`config.mk`:
```
export PLATFORM = asap7
export DESIGN_NAME = trace_line_arbiter
export DESIGN_NICKNAME = d
export VERILOG_FILES = /design/src/rtl/trace_line_arbiter.sv
export SDC_FILE = /design/constraint.sdc
export NUM_CORES = 1
export LEC_CHECK = 0
export ABC_CLOCK_PERIOD_IN_PS = 350
export BUFFER_PORTS_ARGS = -buffer_cell BUFx2_ASAP7_75t_R
export CAP_MARGIN = 40
export CORE_AREA = 1 1 12.5 12.7
export CORNER = BC
export DETAILED_ROUTE_END_ITERATION = 8
export DIE_AREA = 0 0 13.5 13.7
export PLACE_DENSITY = 0.5
export SKIP_CTS_REPAIR_TIMING = 1
export SKIP_LAST_GASP = 1
export SYNTH_ARGS = -nofsm -noshare
export SYNTH_HDL_FRONTEND = slang
export SYNTH_SLANG_ARGS = --single-unit
```
`constraint.sdc`:
```
# times in ps, capacitances in fF
create_clock -name clk -period 350 [get_ports clk]
set_input_delay 70 -clock clk [delete_from_list [all_inputs] [get_ports clk]]
set_output_delay 70 -clock clk [all_outputs]
set_load 1 [all_outputs]
```
`src/rtl/trace_line_arbiter.sv`:
```
// Round-robin arbiter that lends one cpu_checker char port to N_SRC trace sources, one whole
// '^'...'#' line at a time, and returns a tagged result (or abort) per line.
module trace_line_arbiter #(
  parameter int         N_SRC     = 4,
  parameter int         SRC_W     = 2,
  parameter int         MAX_LEN   = 64,
  parameter logic [7:0] IDLE_CHAR = 8'h00
) (
  input  logic               clk,
  input  logic               reset,
  input  logic [N_SRC*8-1:0] req_char,
  input  logic [N_SRC-1:0]   req_valid,
  output logic [N_SRC-1:0]   req_ready,
  output logic [7:0]         chk_char,
  input  logic [1:0]         chk_format_type,
  input  logic [3:0]         chk_error_code,
  output logic               res_valid,
  output logic [SRC_W-1:0]   res_src,
  output logic [1:0]         res_format_type,
  output logic [3:0]         res_error_code,
  output logic               res_abort,
  output logic               busy,
  output logic [SRC_W-1:0]   grant_src
);

  localparam int               LEN_W    = $clog2(MAX_LEN + 1);
  localparam logic [7:0]       SOL_CHAR = 8'h5E;
  localparam logic [7:0]       EOL_CHAR = 8'h23;
  localparam logic [LEN_W-1:0] LEN_ONE  = LEN_W'(1);
  // A non-'#' char arriving with this count already in would leave no room for the '#'
  localparam logic [LEN_W-1:0] LEN_LAST = LEN_W'(MAX_LEN - 1);

  typedef enum logic [1:0] {IDLE, LOCK, DRAIN1, DRAIN2} state_t;

  state_t           state_r, state_next_s;
  logic [SRC_W-1:0] ptr_r, ptr_next_s;
  logic [SRC_W-1:0] grant_r, grant_next_s;
  logic [LEN_W-1:0] len_r, len_next_s;
  logic [7:0]       chk_char_r, chk_next_s;
  logic             res_valid_r, res_valid_next_s;
  logic             res_abort_r, res_abort_next_s;
  logic [SRC_W-1:0] res_src_r, res_src_next_s;
  logic [1:0]       res_fmt_r, res_fmt_next_s;
  logic [3:0]       res_err_r, res_err_next_s;
  logic [N_SRC-1:0] ready_s;
  logic [N_SRC-1:0] sol_hit_s;
  logic [7:0]       src_char_s [N_SRC];
  logic             found_s;
  logic [SRC_W-1:0] found_idx_s;
  logic             abort_s;
  logic [7:0]       cur_char_s;
  logic             cur_valid_s;

  function automatic logic [SRC_W-1:0] rr_index(input logic [SRC_W-1:0] base, input int offset);
    int sum;
    sum = int'(base) + offset;
    sum = (sum >= N_SRC) ? (sum - N_SRC) : sum;
    return SRC_W'(sum);
  endfunction

  // Per-source char slices and start-of-line detection
  always_comb begin
    for (int i = 0; i < N_SRC; i++) begin
      src_char_s[i] = req_char[i*8 +: 8];
      sol_hit_s[i]  = req_valid[i] && (req_char[i*8 +: 8] == SOL_CHAR);
    end
  end

  // Round-robin search from ptr upward; scanning offsets downward lets the smallest offset win
  always_comb begin
    found_s     = 1'b0;
    found_idx_s = '0;
    for (int k = N_SRC - 1; k >= 0; k--) begin
      found_idx_s = sol_hit_s[rr_index(ptr_r, k)] ? rr_index(ptr_r, k) : found_idx_s;
      found_s     = found_s | sol_hit_s[rr_index(ptr_r, k)];
    end
  end

  assign cur_char_s  = src_char_s[grant_r];
  assign cur_valid_s = req_valid[grant_r];

  // Next-state, handshake and result decode
  always_comb begin
    state_next_s     = state_r;
    ptr_next_s       = ptr_r;
    grant_next_s     = grant_r;
    len_next_s       = len_r;
    chk_next_s       = IDLE_CHAR;
    ready_s          = '0;
    abort_s          = 1'b0;
    res_valid_next_s = 1'b0;
    res_abort_next_s = res_abort_r;
    res_src_next_s   = res_src_r;
    res_fmt_next_s   = res_fmt_r;
    res_err_next_s   = res_err_r;
    case (state_r)
      IDLE: begin
        // Stray chars outside a line are accepted and thrown away
        for (int i = 0; i < N_SRC; i++) begin
          ready_s[i] = req_valid[i] && (src_char_s[i] != SOL_CHAR);
        end
        if (found_s) begin
          ready_s[found_idx_s] = 1'b1;
          chk_next_s           = SOL_CHAR;
          grant_next_s         = found_idx_s;
          len_next_s           = LEN_ONE;
          state_next_s         = LOCK;
        end else begin
          state_next_s = IDLE;
        end
      end
      LOCK: begin
        ready_s[grant_r] = 1'b1;
        abort_s = !cur_valid_s || ((cur_char_s != EOL_CHAR) && (len_r == LEN_LAST));
        if (abort_s) begin
          res_valid_next_s = 1'b1;
          res_abort_next_s = 1'b1;
          res_src_next_s   = grant_r;
          res_fmt_next_s   = 2'b00;
          res_err_next_s   = 4'b0000;
          ptr_next_s       = rr_index(grant_r, 1);
          state_next_s     = IDLE;
        end else if (cur_char_s == EOL_CHAR) begin
          chk_next_s   = EOL_CHAR;
          state_next_s = DRAIN1;
        end else begin
          chk_next_s   = cur_char_s;
          len_next_s   = (cur_char_s == SOL_CHAR) ? LEN_ONE : (len_r + LEN_ONE);
          state_next_s = LOCK;
        end
      end
      DRAIN1: begin
        state_next_s = DRAIN2;
      end
      DRAIN2: begin
        // Checker verdict for the '#' is only valid in this cycle
        res_valid_next_s = 1'b1;
        res_abort_next_s = 1'b0;
        res_src_next_s   = grant_r;
        res_fmt_next_s   = chk_format_type;
        res_err_next_s   = chk_error_code;
        ptr_next_s       = rr_index(grant_r, 1);
        state_next_s     = IDLE;
      end
      default: begin
        state_next_s = IDLE;
      end
    endcase
  end

  // State, pointer, forwarded char and result registers
  always_ff @(posedge clk) begin
    if (reset) begin
      state_r     <= IDLE;
      ptr_r       <= '0;
      grant_r     <= '0;
      len_r       <= '0;
      chk_char_r  <= IDLE_CHAR;
      res_valid_r <= 1'b0;
      res_abort_r <= 1'b0;
      res_src_r   <= '0;
      res_fmt_r   <= 2'b00;
      res_err_r   <= 4'b0000;
    end else begin
      state_r     <= state_next_s;
      ptr_r       <= ptr_next_s;
      grant_r     <= grant_next_s;
      len_r       <= len_next_s;
      chk_char_r  <= chk_next_s;
      res_valid_r <= res_valid_next_s;
      res_abort_r <= res_abort_next_s;
      res_src_r   <= res_src_next_s;
      res_fmt_r   <= res_fmt_next_s;
      res_err_r   <= res_err_next_s;
    end
  end

  assign req_ready       = ready_s & {N_SRC{~reset}};
  assign chk_char        = chk_char_r;
  assign res_valid       = res_valid_r;
  assign res_abort       = res_abort_r;
  assign res_src         = res_src_r;
  assign res_format_type = res_fmt_r;
  assign res_error_code  = res_err_r;
  assign busy            = (state_r != IDLE);
  assign grant_src       = grant_r;

endmodule

```
Word level (Yosys, flattened, before mapping)
Index checks and enable logic that the tools add are counted.
{"block": "classes", "n_bitwise": 7, "shifts": 0, "n_addsub": 10, "n_reduce_logical": 20, "n_mux": 53, "n_eq_ne": 19, "mul": 0, "n_lt_le_gt_ge": 14, "n_div": 0}
{"op": "equality test 8 x 7 -> 1 bit, second input constant", "n": 5}
{"op": "2-to-1 mux 7 bit", "n": 5}
{"op": "2-to-1 mux 8 bit", "n": 4}
{"op": "!= test 8 x 7 -> 1 bit, second input constant", "n": 4}
{"op": "2-to-1 mux 2 bit", "n": 14}
{"op": "< comparator 2 x 3 -> 1 bit, second input constant", "n": 6}
{"op": "binary-select mux 8 bit (select 2 bit)", "n": 1}
{"op": "one-hot mux 4 bit (2 select lines)", "n": 2}
{"op": "one-hot mux 8 bit (2 select lines)", "n": 1}
{"op": ">= comparator 3 bit, second input constant", "n": 5}
{"op": "one-hot mux 7 bit (2 select lines)", "n": 1}
{"op": "one-hot mux 2 bit (2 select lines)", "n": 3}
{"op": "logical AND 1 bit", "n": 11}
{"op": "binary-select mux 1 bit (select 2 bit)", "n": 5}
{"op": "2-to-1 mux 1 bit", "n": 10}
{"op": "subtractor 2 x 1 -> 2 bit, second input constant", "n": 5}
{"op": "equality test 8 x 6 -> 1 bit, second input constant", "n": 1}
{"op": "2-to-1 mux 4 bit", "n": 2}
{"op": "!= test 2 bit, second input constant", "n": 4}
{"op": "!= test 8 x 6 -> 1 bit, second input constant", "n": 1}
{"op": "one-hot mux 2 bit (4 select lines)", "n": 1}
{"op": "adder 7 x 1 -> 7 bit, second input constant", "n": 1}
{"op": "equality test 7 x 6 -> 1 bit, second input constant", "n": 1}
{"op": "adder 2 x 1 -> 3 bit, second input constant", "n": 2}
{"op": "18 further kinds", "n": 28}
{"block": "totals", "romBits": 0, "out_inout_bits": 25, "latchBits": 0, "input_bits": 44, "ram_bits": 0, "wordCells": 133, "ff_bits": 31, "memories": 0}

Longest topological paths before layout
Gate-level depths: netlist (run 1).
{"block": "logic_depth", "ltp_word": 17, "mapped_depth": 10, "mapped_depth_nobuf": 7}

Worst setup path after synthesis (run 1)
OpenSTA, ideal clock, no wires.
{"block": "synth_timing", "kind": "input to output", "from": "input port req_char[1]", "to": "output port req_ready[1]", "stages": 7, "arrival_time_ps": 219.2, "path_buffers": 0, "setup_slack_ps": 60.8, "required_time_ps": 280.0, "cell_sequence": "AND4x1 AND5x1 AO32x1 OA21x2 OR2x2 AO21x1 AND3x1"}
{"block": "synth_via", "elab_chain_cells": 16, "word_cells_on_any_way": 26, "classes_between": "order compare (2); eq/ne (1); mux (16); bitwise (5); reduce/logical (2)"}
{"element": "start, declared", "line_no": "11", "source": "input logic [N_SRC*8-1:0] req_char,"}
{"element": "equality test 8 x 7 -> 1 bit *", "line_no": "65", "source": "sol_hit_s[i] = req_valid[i] && (req_char[i*8 +: 8] == SOL_CHAR);"}
{"element": "logical AND 1 bit *", "line_no": "65"}
{"element": "binary-select mux 1 bit (select 2 bit)", "line_no": "74, 75"}
{"element": "2-to-1 mux 1 bit (not written as such)", "line_no": "74, 75"}
{"element": "2-to-1 mux 2 bit (4 in series)", "line_no": "74", "source": "found_idx_s = sol_hit_s[rr_index(ptr_r, k)] ? rr_index(ptr_r, k) : found_idx_s;"}
{"element": "< comparator 2 x 3 -> 1 bit (not written as such) / >= comparator 2 x 1 -> 1 bit (equally long branches)", "line_no": "103", "source": "ready_s[found_idx_s] = 1'b1;"}
{"element": "logical AND 1 bit (not written as such)", "line_no": "103"}
{"element": "2-to-1 mux 1 bit (not written as such)", "line_no": "103"}
{"element": "demux 1 bit (select 2 bit)", "line_no": "103"}
{"element": "bitwise OR 4 bit (no line)"}
{"element": "2-to-1 mux 4 bit *", "line_no": "102", "source": "if (found_s) begin"}
{"element": "one-hot mux 4 bit (2 select lines) *", "line_no": "96", "source": "case (state_r)"}
{"element": "AND 4 bit *", "line_no": "178", "source": "assign req_ready = ready_s & {N_SRC{~reset}};"}
{"element": "end, declared", "line_no": "13", "source": "output logic [N_SRC-1:0] req_ready,"}
Every way passes the cells marked *; elsewhere a longest branch is shown, timed or not. The select of a mux whose other input is x is not followed.

Worst setup path after layout (run 1)
{"block": "layout_timing", "from": "input port req_char[2]", "to": "output port req_ready[1]"}
The elaborated chain is that of the path after synthesis.

==> reports/results.md, run 1 <==
* finished, final reports clean — run status
* 43 — floorplan row count
* 384 — Final nets
* 64 ps — setup slack of the most critical reg-to-reg path
* 276 — number of standard cells after synthesis
* BUFx4_ASAP7_75t_R — Clock Root Buffer
* 39.84 ps — final-layout worst hold slack
* 0.05189 — Total Routing Usage GR
* 41 ps — clock insertion delay at the later pin of the skew report
* DFFHQNx1_ASAP7_75t_R 28%, INVx1_ASAP7_75t_R 6.2%, NAND2x1_ASAP7_75t_R 6.2% — cell types with the largest area share after synthesis
* 24.87 nW — Static Leakage
* 0 ps — aggregate negative setup slack
* 419 — total placed cells including tap cells
* 69 — number of primary I/O pins
* 3094 MHz — achievable frequency
* 16 ps — post-CTS clock slew at the launch and capture registers of the worst setup and hold paths
* in -> out — critical path start-end classification
* 773 um — Detailed Route WL
* 185.0 sq um — Die ar.
* 2 — number of H-tree branching levels
* 9.040 sq um — register cell area after layout
* 68 x BUFx2_ASAP7_75t_R, 46 x INVx1_ASAP7_75t_R, 31 x DFFHQNx1_ASAP7_75t_R — commonest non-fill, non-tap cells in the layout
* 0.2983 — final cell utilization of the core
* 13.70 um — Die Ht
* 0 — number of DRC violations after detailed routing
* 0 — number of hold-slack violations in the final timing report
* 32.48 sq um — Synth Cell Area
* 68 — Buffers on Ports
* 36 — Unique masters post-synth
* 3.181 ps — final setup skew
* BUFx2_ASAP7_75t_R — most frequent standard cell in the layout excluding fill and tap cells
* 31 — Clock Sink Count
* 2 — Longest Clk Path Bufs
* 5 — Max FO, Critical Path
* 0 — remaining antenna violation count
* 22.04% — Syn-to-layout area delta
* 0.4311 — ratio of cells with drive above 1 in the final layout
* 7282 nW/um^2 — PwrDens
* 0.5414 — Final Wtd Congestion
* false — RSZ-0062 raised after global routing
* 634 um — Detailed Place HPWL
* 1 — synthesis warning total
* DFFHQNx1_ASAP7_75t_R — area leader, netlist
* 78.71 ps — Slew @ Worst Pin
* 0 — final number of max-transition violations
* 280 ps — required time reported for the critical path endpoint
* 320 — net count after synthesis
* 0 — Max Cap Violations
* 3 — detailed-router iteration count before antenna repair
* 35 — maximum number of pins on one net before global-route repair
* 0.1177 sq um — post-synthesis area per instance
* 1.810 um — routed len/inst
* 132.9 sq um — Core Box Area
* 253 ps — data arrival time of the worst path
* 323.2 ps — final worst path period need
* 1254 um — global-route wire length before repair
* 0.2444 — effective utilization at floorplan
* 5 — TritonCTS Buffers
* 0 — total setup violations reported at the end of the flow
* 0.2783 — post-synthesis sequential area ratio
* 0.7540 — normalized max-slew margin
* 0.2887 mW — Tot Pwr
* 2666 — via count of the routed design
* 19.80 sq um — combined area of the multi-input logic cells
* 0 — count of inserted antenna diode cells
* built — CTS tree
* 31 — flop and latch count out of synthesis
* 427 — fin cells
* output pin — crit path capture type
* 6.244 — via density per instance
* 0 — Congestion Overflow GR
* in -> reg — type of the worst min-delay path
* 648 — Fillers
* 0.2783 — fraction of synthesized cell area taken by the top area cell type
* 0.9235 — final worst path period share
* 31 — DRC violation total after the first TritonRoute iteration
* 2622 — via count of the first global-routing pass
* input port — kind of start point of the critical path
* 1.836 mV — peak supply drop
* 13.50 um — Die Span X
==> cells in the mapped netlist, drive strengths merged <==
master  count
OA221       2
XOR2        1
AOI211      1
AO21       17
NAND3       1
AOI22       2
INV        48
NOR2       12
NAND2      24
DFFHQN     31
AND5        6
AO22        1
OR3        10
OA21       16
OR2         5
AO221       3
AND4        5
AO32       13
NOR3        2
AOI21       5
AND3       11
AOI221      1
OAI21       3
BUF        14
OR4         2
AND2       19
AO211       6
OA211      15
==> final cells by class <==
cell class / instances / share of cell area
multi-input combinational: 183 / 0.4994
timing repair buffer: 71 / 0.1317
inverter: 48 / 0.05406
sequential: 31 / 0.2280
clock buffer: 7 / 0.02170
clock inverter: 1 / 0.001839
tap: 86 / 0.06326
==> critical path: stages <==
cell                delay, ps
BUFx2_ASAP7_75t_R          12
AND4x1_ASAP7_75t_R         26
AND5x1_ASAP7_75t_R         41
AO32x1_ASAP7_75t_R         24
OA21x2_ASAP7_75t_R         17
OR2x2_ASAP7_75t_R          16
AO21x1_ASAP7_75t_R         13
AND3x1_ASAP7_75t_R         18
BUFx2_ASAP7_75t_R          14
==> cells by family after synthesis <==
family | synth area share
AO/OA/AOI/OAI | 0.3209
buffers and inverters | 0.1122
flip-flops | 0.2783
AND/OR/NAND/NOR | 0.2837
XOR/XNOR | 0.004937
==> state kept, by name, indices dropped and copies added, names as in the netlist, 2 cells and up <==
signal           flops
chk_char             8
len_r                7
res_error_code       4
grant_src            2
ptr_r                2
res_format_type      2
res_src              2
state_r              2
==> routing by layer <==
layer | share of wire | wire length [um] | global-route usage
M5 | 0.036 | 28 | 0.01853
M6 | 0 | 0 | 0
M7 | 0 | 0 | 0
M2 | 0.41 | 319 | 0.1152
M4 | 0.087 | 67 | 0.02112
M3 | 0.46 | 357 | 0.09915
==> metrics by stage <==
stage / setup WS [ps] / instance area, sq um
5_1_grt: 20.93 / 39.64
6_report: 26.77 / 39.64
4_1_cts: 24.54 / 39.64
3_3_place_gp: 27.52 / 38.71
2_1_floorplan: 60.76 / 32.48
3_5_place_dp: 24.54 / 38.71
==> power by group <==
group	internal, mW	switching [mW]
combinational	0.0225	0.0205
clock	0.0616	0.0497
sequential	0.134	0.000474
total	0.218	0.0707
==> worst paths after layout <==
kind                                        start           endpoint  depth (start not counted)
worst max register to register       grant_src[0]           ptr_r[0]                          8
worst min register to register         res_src[0]         res_src[0]                          2
worst min-delay path            chk_error_code[1]  res_error_code[1]                          2
worst max-delay path                  req_char[2]       req_ready[1]                          9
Note: power is estimated with default switching activity, not from simulation.
==> inputs of run 2 (changes only) <==
--- a/config.mk
+++ b/config.mk
@@ -5,7 +5,7 @@
 export SDC_FILE = /design/constraint.sdc
 export NUM_CORES = 1
 export LEC_CHECK = 0
-export ABC_CLOCK_PERIOD_IN_PS = 350
+export ABC_CLOCK_PERIOD_IN_PS = 330
 export BUFFER_PORTS_ARGS = -buffer_cell BUFx2_ASAP7_75t_R
 export CAP_MARGIN = 40
 export CORE_AREA = 1 1 12.5 12.7
==> constraint.sdc (replaced) <==
# times in ps, capacitances in fF
create_clock -name clk -period 330 [get_ports clk]
set_input_delay 66 -clock clk [delete_from_list [all_inputs] [get_ports clk]]
set_output_delay 66 -clock clk [all_outputs]
set_load 1 [all_outputs]
==> reports/results.md, run 2 (synthesis gave the netlist of run 1 again) <==
* finished, final reports clean — run status
* 1239 um — global-route wire length before repair
* 642.6 um — Detailed Place HPWL
* 25.03 nW — Static Leakage
* built — CTS tree
* 3178 MHz — achievable frequency
* 31 — Clock Sink Count
* 13.50 um — Die Span X
* in -> reg — type of the worst min-delay path
* 2639 — via count of the routed design
* 43 — floorplan row count
* 0 — final number of max-transition violations
* input port — kind of start point of the critical path
* 64 ps — setup slack of the most critical reg-to-reg path
* 0.4311 — ratio of cells with drive above 1 in the final layout
* 5 — Max FO, Critical Path
* 96 — DRC violation total after the first TritonRoute iteration
* 0 — remaining antenna violation count
* chk_error_code[3] — hold path start
* 264 ps — required time reported for the critical path endpoint
* 0 — Max Cap Violations
* BUFx4_ASAP7_75t_R — Clock Root Buffer
* 646 — Fillers
* 0.5364 — Final Wtd Congestion
* 6.180 — via density per instance
* 22.22% — Syn-to-layout area delta
* BUFx2_ASAP7_75t_R — most frequent standard cell in the layout excluding fill and tap cells
* 16 ps — post-CTS clock slew at the launch and capture registers of the worst setup and hold paths
* 41 ps — clock insertion delay at the later pin of the skew report
* 0.8276 — normalized max-slew margin
* grant_src[0] — startpoint of the worst register-to-register path
* 5 — TritonCTS Buffers
* 0 — number of hold-slack violations in the final timing report
* 7733 nW/um^2 — PwrDens
* 777 um — Detailed Route WL
* 55.17 ps — Slew @ Worst Pin
* 0 — count of inserted antenna diode cells
* 2613 — via count of the first global-routing pass
* 8 — number of flip-flops in the largest register
* 2.991 ps — final setup skew
* 185.0 sq um — Die ar.
* 69 — number of primary I/O pins
* 427 — fin cells
* 384 — Final nets
* false — RSZ-0062 raised after global routing
* 0 ps — aggregate negative setup slack
* 0 — total setup violations reported at the end of the flow
* 0 — Congestion Overflow GR
* 19.80 sq um — combined area of the multi-input logic cells
* 2 — number of H-tree branching levels
* 14.68 ps — Post-Place Worst Slack
* 132.9 sq um — Core Box Area
* 68 — Buffers on Ports
* output pin — crit path capture type
* 35 — maximum number of pins on one net before global-route repair
* 314.6 ps — final worst path period need
* 419 — total placed cells including tap cells
* 249 ps — data arrival time of the worst path
* 9.040 sq um — register cell area after layout
* 0 — number of DRC violations after detailed routing
* 15.36 ps — worst setup margin
* 68 x BUFx2_ASAP7_75t_R, 46 x INVx1_ASAP7_75t_R, 31 x DFFHQNx1_ASAP7_75t_R — commonest non-fill, non-tap cells in the layout
* 2 — Longest Clk Path Bufs
* 1.592 mV — peak supply drop
* 3 — detailed-router iteration count before antenna repair
* in -> out — critical path start-end classification
* 0.9535 — final worst path period share
* 0.2444 — effective utilization at floorplan
* req_char[2] — Worst setup startpoint
* 13.70 um — Die Ht
* 0.05210 — Total Routing Usage GR
* 1.820 um — routed len/inst
## run 2: worst paths after layout
check,end,depth (start not counted)
setup / recovery,req_ready[1],9
setup reg to reg,res_src[1],8
hold reg to reg,res_src[0],2
hold / removal,res_error_code[3],2
## run 2: layer usage
metal / GRT usage / routed length (um) / vias up
M1: - / - / 1097
M2: 0.1107 / 307 / 1387
M3: 0.1016 / 372 / 122
M4: 0.02330 / 71 / 33
M5: 0.01919 / 27 / 0
M6: 0 / 0 / 0
M7: 0 / 0 / -
## run 2: final cells by class
| class | instances | share of cell area |
|---|---|---|
| Sequential cell | 31 | 0.2277 |
| Multi-Input combinational cell | 183 | 0.4987 |
| Tap cell | 86 | 0.06317 |
| Clock buffer | 7 | 0.02167 |
| Clock inverter | 1 | 0.001836 |
| Timing Repair Buffer | 71 | 0.1329 |
| Inverter | 48 | 0.05398 |
## run 2: stage by stage
| stage | util | power [mW] | hold WS [ps] | instance area (sq um) |
|---|---|---|---|---|
| 6_report | 0.2987 | 0.3070 | 35.62 | 39.70 |
| 5_1_grt | 0.2987 | 0.3149 | 33.74 | 39.70 |
| 4_1_cts | 0.2987 | 0.3086 | 35.03 | 39.70 |
| 3_5_place_dp | 0.2917 | 0.1937 | 46.05 | 38.77 |
| 3_3_place_gp | 0.2917 | 0.1937 | 45.45 | 38.77 |
| 2_1_floorplan | - | 0.1750 | 44.21 | 32.48 |
## run 2: critical path, cell delays in order
cell,delay [ps]
BUFx2_ASAP7_75t_R,12
AND4x1_ASAP7_75t_R,27
AND5x1_ASAP7_75t_R,41
AO32x1_ASAP7_75t_R,24
OA21x2_ASAP7_75t_R,17
OR2x2_ASAP7_75t_R,16
AO21x1_ASAP7_75t_R,13
AND3x1_ASAP7_75t_R,17
BUFx2_ASAP7_75t_R,14
## run 2: power by group
group / internal (mW) / total [mW] / switching [mW]
Combinational: 0.0239 / 0.0458 / 0.0219
Clock: 0.0654 / 0.119 / 0.0535
Sequential: 0.142 / 0.142 / 0.000417
Total: 0.231 / 0.307 / 0.0758
